### src/rtl/proc_trace_pkg.sv
// rtl/proc_trace_pkg.sv - shared types for the processor execution-trace monitor
package proc_trace_pkg;

  typedef enum logic [1:0] {
    IDLE,
    RUN,
    FROZEN
  } trace_st_t;

  localparam int TRACE_PC_W    = 64;
  localparam int TRACE_INSTR_W = 32;

  // Default entry layout for a 64-bit PC core; the top rebuilds it for other DATA_W.
  typedef struct packed {
    logic [TRACE_PC_W-1:0]    pc;
    logic [TRACE_INSTR_W-1:0] instr;
  } trace_entry_t;

endpackage

### src/rtl/proc_trace_monitor_if.sv
// rtl/proc_trace_monitor_if.sv - snoop bus from the processing unit to the trace monitor
interface proc_trace_monitor_if #(
  parameter int DATA_W  = 64,
  parameter int STATE_W = 5
);
  logic [DATA_W-1:0]  PCIn;
  logic [31:0]        Instr31_0;
  logic [STATE_W-1:0] state;
  logic               DMemWrite;

  modport master (output PCIn, Instr31_0, state, DMemWrite);
  modport slave  (input  PCIn, Instr31_0, state, DMemWrite);
endinterface

### src/rtl/trace_ring_buffer.sv
// rtl/trace_ring_buffer.sv - circular trace store with pop port, wrap/drop on full
module trace_ring_buffer
  import proc_trace_pkg::*;
#(
  parameter int  DEPTH   = 16,
  parameter type entry_t = trace_entry_t,
  parameter bit  WRAP    = 1'b1
) (
  input  logic                   clk,
  input  logic                   Reset_n,
  input  logic                   i_push,
  input  entry_t                 i_push_data,
  input  logic                   i_pop,
  output logic                   o_rd_valid,
  output entry_t                 o_rd_data,
  output logic [$clog2(DEPTH):0] o_count,
  output logic                   o_overflow
);
  localparam int PTR_W = $clog2(DEPTH);
  localparam int CNT_W = PTR_W + 1;

  entry_t             r_mem [DEPTH];
  logic [PTR_W-1:0]   r_wr_ptr;
  logic [PTR_W-1:0]   r_rd_ptr;
  logic [CNT_W-1:0]   r_count;
  logic               r_rd_valid;
  entry_t             r_rd_data;
  logic               r_overflow;

  logic w_full, w_empty, w_pop, w_evict, w_drop, w_write;

  // A pop in the same cycle frees a slot, so a full buffer never evicts or drops then.
  always_comb begin
    w_full  = (r_count == CNT_W'(DEPTH));
    w_empty = (r_count == '0);
    w_pop   = i_pop && !w_empty;
    w_evict = i_push && !w_pop && w_full && WRAP;
    w_drop  = i_push && !w_pop && w_full && !WRAP;
    w_write = i_push && !w_drop;
  end

  always_ff @(posedge clk) begin
    if (Reset_n && w_write) r_mem[r_wr_ptr] <= i_push_data;
  end

  always_ff @(posedge clk) begin
    if (!Reset_n) begin
      r_wr_ptr   <= '0;
      r_rd_ptr   <= '0;
      r_count    <= '0;
      r_rd_valid <= 1'b0;
      r_rd_data  <= '0;
      r_overflow <= 1'b0;
    end else begin
      r_rd_valid <= w_pop;
      if (w_pop) begin
        r_rd_data <= r_mem[r_rd_ptr];
        r_rd_ptr  <= r_rd_ptr + 1'b1;
      end
      if (w_write) r_wr_ptr <= r_wr_ptr + 1'b1;
      if (w_evict) begin
        r_rd_ptr   <= r_rd_ptr + 1'b1;
        r_overflow <= 1'b1;
      end
      if (w_drop) r_overflow <= 1'b1;
      if (w_write && !w_pop && !w_evict) r_count <= r_count + 1'b1;
      else if (w_pop && !w_write)        r_count <= r_count - 1'b1;
    end
  end

  assign o_rd_valid = r_rd_valid;
  assign o_rd_data  = r_rd_data;
  assign o_count    = r_count;
  assign o_overflow = r_overflow;
endmodule

### src/rtl/proc_trace_monitor.sv
// rtl/proc_trace_monitor.sv - trace monitor top: retire detect, trigger, watchdog, counters
module proc_trace_monitor
  import proc_trace_pkg::*;
#(
  parameter int DATA_W      = 64,
  parameter int STATE_W     = 5,
  parameter int FETCH_STATE = 0,
  parameter int DEPTH       = 16,
  parameter int POST_TRIG   = 4,
  parameter int TIMEOUT     = 64,
  parameter int CNT_W       = 32,
  parameter bit WRAP        = 1'b1
) (
  input  logic                   clk,
  input  logic                   Reset_n,
  input  logic                   en,
  proc_trace_monitor_if.slave    core,
  input  logic                   trig_en,
  input  logic [DATA_W-1:0]      trig_pc,
  input  logic                   rd_req,
  output logic                   rd_valid,
  output logic [DATA_W-1:0]      rd_pc,
  output logic [31:0]            rd_instr,
  output logic [$clog2(DEPTH):0] count,
  output logic [CNT_W-1:0]       retired,
  output logic [CNT_W-1:0]       stores,
  output logic                   hang,
  output logic                   overflow,
  output logic                   frozen
);
  localparam int WD_W = $clog2(TIMEOUT + 1);
  localparam int PT_W = (POST_TRIG < 2) ? 1 : $clog2(POST_TRIG + 1);

  typedef struct packed {
    logic [DATA_W-1:0]        pc;
    logic [TRACE_INSTR_W-1:0] instr;
  } entry_t;

  trace_st_t          r_st;
  logic [STATE_W-1:0] r_prev_state;
  logic [WD_W-1:0]    r_wd_cnt;
  logic               r_trig_hit;
  logic [PT_W-1:0]    r_post_cnt;
  logic [CNT_W-1:0]   r_retired;
  logic [CNT_W-1:0]   r_stores;
  logic               r_hang;

  logic   w_run, w_retire, w_push, w_match, w_post_done, w_hang_rise, w_freeze;
  entry_t w_push_data;
  entry_t w_rd_data;

  always_comb begin
    w_run    = (r_st == RUN);
    w_retire = (core.state == STATE_W'(FETCH_STATE)) &&
               (r_prev_state != STATE_W'(FETCH_STATE));
    w_push   = w_run && w_retire;
    w_match  = w_push && !r_trig_hit && trig_en && (core.PCIn == trig_pc);
    // The match push itself is not counted toward the post-trigger window.
    if (POST_TRIG == 0) w_post_done = w_match;
    else w_post_done = w_push && r_trig_hit &&
                       (r_post_cnt == PT_W'(POST_TRIG > 0 ? POST_TRIG - 1 : 0));
    w_hang_rise = w_run && !w_retire && !r_hang && (r_wd_cnt == WD_W'(TIMEOUT - 1));
    w_freeze    = w_post_done || w_hang_rise;
    w_push_data = {core.PCIn, core.Instr31_0};
  end

  always_ff @(posedge clk) begin
    if (!Reset_n) begin
      r_st         <= IDLE;
      r_prev_state <= '1;
      r_wd_cnt     <= '0;
      r_trig_hit   <= 1'b0;
      r_post_cnt   <= '0;
      r_retired    <= '0;
      r_stores     <= '0;
      r_hang       <= 1'b0;
    end else begin
      r_prev_state <= core.state;
      if (!en) r_st <= IDLE;
      else begin
        case (r_st)
          IDLE:    r_st <= RUN;
          RUN:     if (w_freeze) r_st <= FROZEN;
          FROZEN:  r_st <= FROZEN;
          default: r_st <= IDLE;
        endcase
      end
      if (!en || w_freeze) r_trig_hit <= 1'b0;
      else if (w_match) begin
        r_trig_hit <= 1'b1;
        r_post_cnt <= '0;
      end else if (w_push && r_trig_hit) r_post_cnt <= r_post_cnt + 1'b1;
      if (w_push && r_retired != '1) r_retired <= r_retired + 1'b1;
      if (w_run && core.DMemWrite && r_stores != '1) r_stores <= r_stores + 1'b1;
      if (w_run) begin
        if (w_retire) r_wd_cnt <= '0;
        else if (r_wd_cnt != WD_W'(TIMEOUT)) r_wd_cnt <= r_wd_cnt + 1'b1;
      end
      if (w_hang_rise) r_hang <= 1'b1;
    end
  end

  trace_ring_buffer #(
    .DEPTH   (DEPTH),
    .entry_t (entry_t),
    .WRAP    (WRAP)
  ) u_ring (
    .clk         (clk),
    .Reset_n     (Reset_n),
    .i_push      (w_push),
    .i_push_data (w_push_data),
    .i_pop       (rd_req),
    .o_rd_valid  (rd_valid),
    .o_rd_data   (w_rd_data),
    .o_count     (count),
    .o_overflow  (overflow)
  );

  assign rd_pc    = w_rd_data.pc;
  assign rd_instr = w_rd_data.instr;
  assign retired  = r_retired;
  assign stores   = r_stores;
  assign hang     = r_hang;
  assign frozen   = (r_st == FROZEN);
endmodule
### src/flat_wrapper.sv
// flat-port wrapper written by rule: the top's interface ports become plain ports
module proc_trace_monitor_flat import proc_trace_pkg::*;
#(
  parameter int DATA_W      = 64,
  parameter int STATE_W     = 5,
  parameter int FETCH_STATE = 0,
  parameter int DEPTH       = 16,
  parameter int POST_TRIG   = 4,
  parameter int TIMEOUT     = 64,
  parameter int CNT_W       = 32,
  parameter bit WRAP        = 1'b1
)
  (clk, Reset_n, en, trig_en, trig_pc, rd_req, rd_valid, rd_pc, rd_instr, count, retired, stores, hang, overflow, frozen, core_PCIn, core_Instr31_0, core_state, core_DMemWrite);
  proc_trace_monitor_if #(.DATA_W(DATA_W), .STATE_W(STATE_W)) core_i ();
  input  logic clk;
  input  logic Reset_n;
  input  logic en;
  input  logic trig_en;
  input  logic [DATA_W-1:0] trig_pc;
  input  logic rd_req;
  output logic rd_valid;
  output logic [DATA_W-1:0] rd_pc;
  output logic [31:0] rd_instr;
  output logic [$clog2(DEPTH):0] count;
  output logic [CNT_W-1:0] retired;
  output logic [CNT_W-1:0] stores;
  output logic hang;
  output logic overflow;
  output logic frozen;
  input wire logic [$bits(core_i.PCIn)-1:0] core_PCIn;
  input wire logic [$bits(core_i.Instr31_0)-1:0] core_Instr31_0;
  input wire logic [$bits(core_i.state)-1:0] core_state;
  input wire logic [$bits(core_i.DMemWrite)-1:0] core_DMemWrite;
  assign core_i.PCIn = core_PCIn;
  assign core_i.Instr31_0 = core_Instr31_0;
  assign core_i.state = core_state;
  assign core_i.DMemWrite = core_DMemWrite;
  proc_trace_monitor #(.DATA_W(DATA_W), .STATE_W(STATE_W), .FETCH_STATE(FETCH_STATE), .DEPTH(DEPTH), .POST_TRIG(POST_TRIG), .TIMEOUT(TIMEOUT), .CNT_W(CNT_W), .WRAP(WRAP)) u_core (.clk(clk), .Reset_n(Reset_n), .en(en), .core(core_i), .trig_en(trig_en), .trig_pc(trig_pc), .rd_req(rd_req), .rd_valid(rd_valid), .rd_pc(rd_pc), .rd_instr(rd_instr), .count(count), .retired(retired), .stores(stores), .hang(hang), .overflow(overflow), .frozen(frozen));
endmodule
### config.mk
export PLATFORM = asap7
export DESIGN_NAME = proc_trace_monitor_flat
export DESIGN_NICKNAME = d
export VERILOG_FILES = /design/src/rtl/proc_trace_pkg.sv /design/src/rtl/proc_trace_monitor_if.sv /design/src/rtl/trace_ring_buffer.sv /design/src/rtl/proc_trace_monitor.sv /design/src/flat_wrapper.sv
export SDC_FILE = /design/constraint.sdc
export NUM_CORES = 2
export LEC_CHECK = 0
export BUFFER_PORTS_ARGS = -buffer_cell BUFx2_ASAP7_75t_R
export CAP_MARGIN = 10
export CORE_MARGIN = 2
export CORE_UTILIZATION = 31
export CORNER = BC
export DETAILED_ROUTE_END_ITERATION = 6
export GPL_TIMING_DRIVEN = 1
export MAX_ROUTING_LAYER = M5
export PLACE_DENSITY = 0.6
export SYNTH_ARGS = -nofsm -noshare
export SYNTH_HDL_FRONTEND = slang
export SYNTH_HIERARCHICAL = 1
export SYNTH_MINIMUM_KEEP_SIZE = 0
export SYNTH_SLANG_ARGS = --single-unit
### constraint.sdc
# times in ps, capacitances in fF
create_clock -name clk -period 594 [get_ports clk]
set_clock_uncertainty 5 [all_clocks]
set_input_delay 0 -clock clk [delete_from_list [all_inputs] [get_ports clk]]
set_output_delay 0 -clock clk [all_outputs]
set_load 1 [all_outputs]
==> metrics.md <==
| Metric | Value |
|---|---|
| Fin area | 1299 µm² |
| CTS Buf Count | 98 |
| IO buf count | 339 |
| Die height | 65.50 µm |
| Largest net degree at the start of global routing | 148 |
| Least-Margin Pin Slew | 283.6 ps |
| Synth warn | 34 |
| Register bit count reported by yosys | 1730 |
| H-tree Lvls | 3 |
| Final wirelength | 32790 µm |
| Minimum clock period after layout | 500.7 ps |
| Largest fanout on the critical path | 91 |
| Sequential area share after synthesis | 0.4303 |
| Clk buf depth | 4 |
| Mean routed wirelength per cell | 2.996 µm |
| Post-CTS Setup Bufs | 0 |
| Area growth from synthesis to layout | 10.77% |
| CTS tree | built |
| Most common cell after layout, fill and taps aside | DFFHQNx1 |
| Clk root buf | BUFx16f |
| Initial Util | 0.3115 |
| Most frequent cells in the layout | DFFHQNx1 (1726), AO21x1 (1550), BUFx2 (1381), NOR2x1 (1357), INVx1 (1005) |
| Startpoint types | input port |
| TritonCTS Sinks | 1730 |
| IR drop worst, VDD | 4.936 mV |
| Chip Width | 65.50 µm |
| Total track usage | 0.1144 |
| Core area | 3763 µm² |
| M3 wire len | 15220 µm |
| Final net count | 10.36k |
| Outcome | complete, no violations |
| Max-Slew Margin vs Limit | 0.1136 |
| F_max | 1997 MHz |
| Syn_area_per_cell | 0.1248 µm² |
| DRT M2 WL | 13580 µm |
| Fraction of layout cells with a size suffix above 1 | 0.2747 |
| Ant. Diodes | 0 |
| M4 WL post-DR | 3207 µm |
| Setup tns final | 0 ps |
| Top routing layer in use | M5 |
| Global-route wire length before repair | 47030 µm |
| Setup Crit Path Kind | input port to register |
| Distinct cells, synth | 38 |
| CP arrival | 581 ps |
| Post-DP HPWL | 19440 µm |
| Drt pass-1 iters | 7 |
| GR Overflow Total | 0 |
| Slew Limit Fails | 0 |
| Crit path required time | 675 ps |
| Number of global-route vias before repair | 76.45k |
| Worst min path class | input port to register |
| Slowest CP cell | AND4x2 |
| Post-Syn Area | 1172 µm² |
| Die area | 4290 µm² |
| Crit. End Element | register |
| Clock latency on the worst-skew pair | 102 ps |
| DRT antenna net count | 0 |
| CP max stage delay | 93 ps |
| Final Hold Fails | 0 |
| Setup violators final | 0 |
| P_leak | 890.4 nW |
| I/O Pins | 340 |
| CP dominant cell by count | BUFx2 |
| Gate count after technology mapping | 9396 |
| DRC viols | 0 |
| Final GP Congestion | 0.6228 |
| RSZ-0062 raised after global routing | false |
| Starting DRC count in detailed routing | 2060 |
| Max_cap viols | 0 |
| Clock-pin transition on the worst setup and hold timing paths | 14 ps |
| Net Count, Synth | 9567 |
| Fin crit share | 0.8429 |
| Via density | 7.821 |
| Row count | 227 |
| Via count | 85.59k |
| Post-DP Area | 1167 µm² |
| PwrDens | 9117 nW/µm² |
[area by class of cell]
class	count	area, µm²
multi-input cells	5829	557.8
well taps	683	19.92
repair buffers	1522	115.9
fillers	16930	2464
flip-flops and latches	1730	504.6
inverters	1008	44.22
clock inverters	16	2.887
clock buffers	156	53.29
[final timing paths]
kind	to	cells past startpoint	slack (ps)	start
max reg2reg	u_core/u_ring/r_mem[15][3]$_DFFE_PP_	12	132	u_core/r_prev_state[3]$_SDFF_PN1_
min	u_core/u_ring/r_mem[11][90]$_DFFE_PP_	9	21	core_PCIn[58]
min reg2reg	u_core/stores[31]$_SDFFE_PN0P_	1	35	u_core/stores[31]$_SDFFE_PN0P_
max	u_core/u_ring/r_mem[15][3]$_DFFE_PP_	25	93	core_state[4]
[what timing repair did]
action / CTS / global route
resized for setup: 0 / 0
hold buffers: 1032 / 0
endpoints found under the hold margin: 1645 / 0
setup endpoints to repair: 0 / 0
[sequential cells by signal (all words and copies together), names as in the netlist, 4 cells and up]
register	flops
u_core/r_prev_state	5
u_core/r_wd_cnt	7
u_core/retired	32
u_core/stores	32
u_core/u_ring/o_count	5
u_core/u_ring/o_rd_data	96
u_core/u_ring/r_mem	1536
u_core/u_ring/r_rd_ptr	4
u_core/u_ring/r_wr_ptr	4
[power breakdown]
group | switching, W | internal [W]
logic | 0.00153 | 0.00124
clock network | 0.00167 | 0.00268
registers | 0.0000950 | 0.00463
total | 0.00329 | 0.00855
[kinds of logic (layout without fill, tap and decap cells)]
family          count (synthesis)  after routing  synth area share
buf+inv                      1837           2702           0.09513
compound gates               2617           2617            0.2297
xor+xnor                       50             50          0.006853
flops                        1730           1730            0.4303
simple gates                 3162           3162            0.2380
[worst max-delay path: cells and delay by family]
family,cells,cell delay (ps)
buffers and inverters,18,268
AND/OR/NAND/NOR,6,211
AO/OA/AOI/OAI,1,18
[per-layer routing]
layer,global-route usage,up-vias
M1,-,32600
M4,0.02454,388
M3,0.1752,4802
M6,-,0
M7,-,-
M2,0.2138,47800
M5,0.01391,0
[per-stage QoR]
stage	cells	total power (W)	worst slack [ps]	hold slack (ps)	utilization
after floorplan	9396	0.007077	318.0	-5.454	-
after global placement	9740	0.007497	164.9	14.47	0.3102
after detailed placement	9740	0.007498	159.7	13.74	0.3102
after CTS	10940	0.01186	143.8	0.05225	0.3451
after global routing	10940	0.01210	91.21	13.39	0.3451
final	10940	0.01184	93.34	20.98	0.3451
[Yosys cell counts]
| cell | n | area [µm²] |
|---|---|---|
| BUFx3 | 157 | 13.73 |
| BUFx4f | 7 | 0.8165 |
| AND2x2 | 45 | 3.937 |
| OA21x2 | 106 | 10.82 |
| INVx1 | 1007 | 44.05 |
| XNOR2x1 | 1 | 0.1750 |
| OAI22x1 | 18 | 2.624 |
| INVx2 | 1 | 0.05832 |
| OR3x2 | 2 | 0.2041 |
| AND2x4 | 1 | 0.1458 |
| AND4x1 | 12 | 1.225 |
| OA211x2 | 779 | 90.86 |
| OR2x2 | 25 | 2.187 |
| NOR2x1 | 1357 | 118.7 |
| BUFx12f | 2 | 0.5249 |
| AO22x1 | 20 | 2.624 |
| OR4x2 | 2 | 0.2333 |
| NOR2x2 | 1 | 0.1458 |
| DFFHQNx1 | 1730 | 504.5 |
| AO221x1 | 2 | 0.2916 |
| OR3x1 | 418 | 36.57 |
| AO21x1 | 1550 | 135.6 |
| OAI21x1 | 29 | 3.383 |
| AND3x1 | 432 | 37.79 |
| NAND2x1 | 791 | 69.20 |
| BUFx2 | 608 | 44.32 |
| NOR3x1 | 3 | 0.4811 |
| AOI21x1 | 15 | 1.750 |
| OR4x1 | 43 | 4.389 |
| AND5x1 | 7 | 0.8165 |
| OA31x2 | 97 | 21.21 |
| AO222x2 | 1 | 0.1750 |
| OR5x1 | 21 | 2.449 |
| AND5x2 | 1 | 0.2916 |
| XNOR2x2 | 28 | 4.491 |
| XOR2x2 | 21 | 3.368 |
| BUFx6f | 55 | 8.019 |
| AND3x4 | 1 | 0.2041 |
Power figures use the tool's default switching activity.
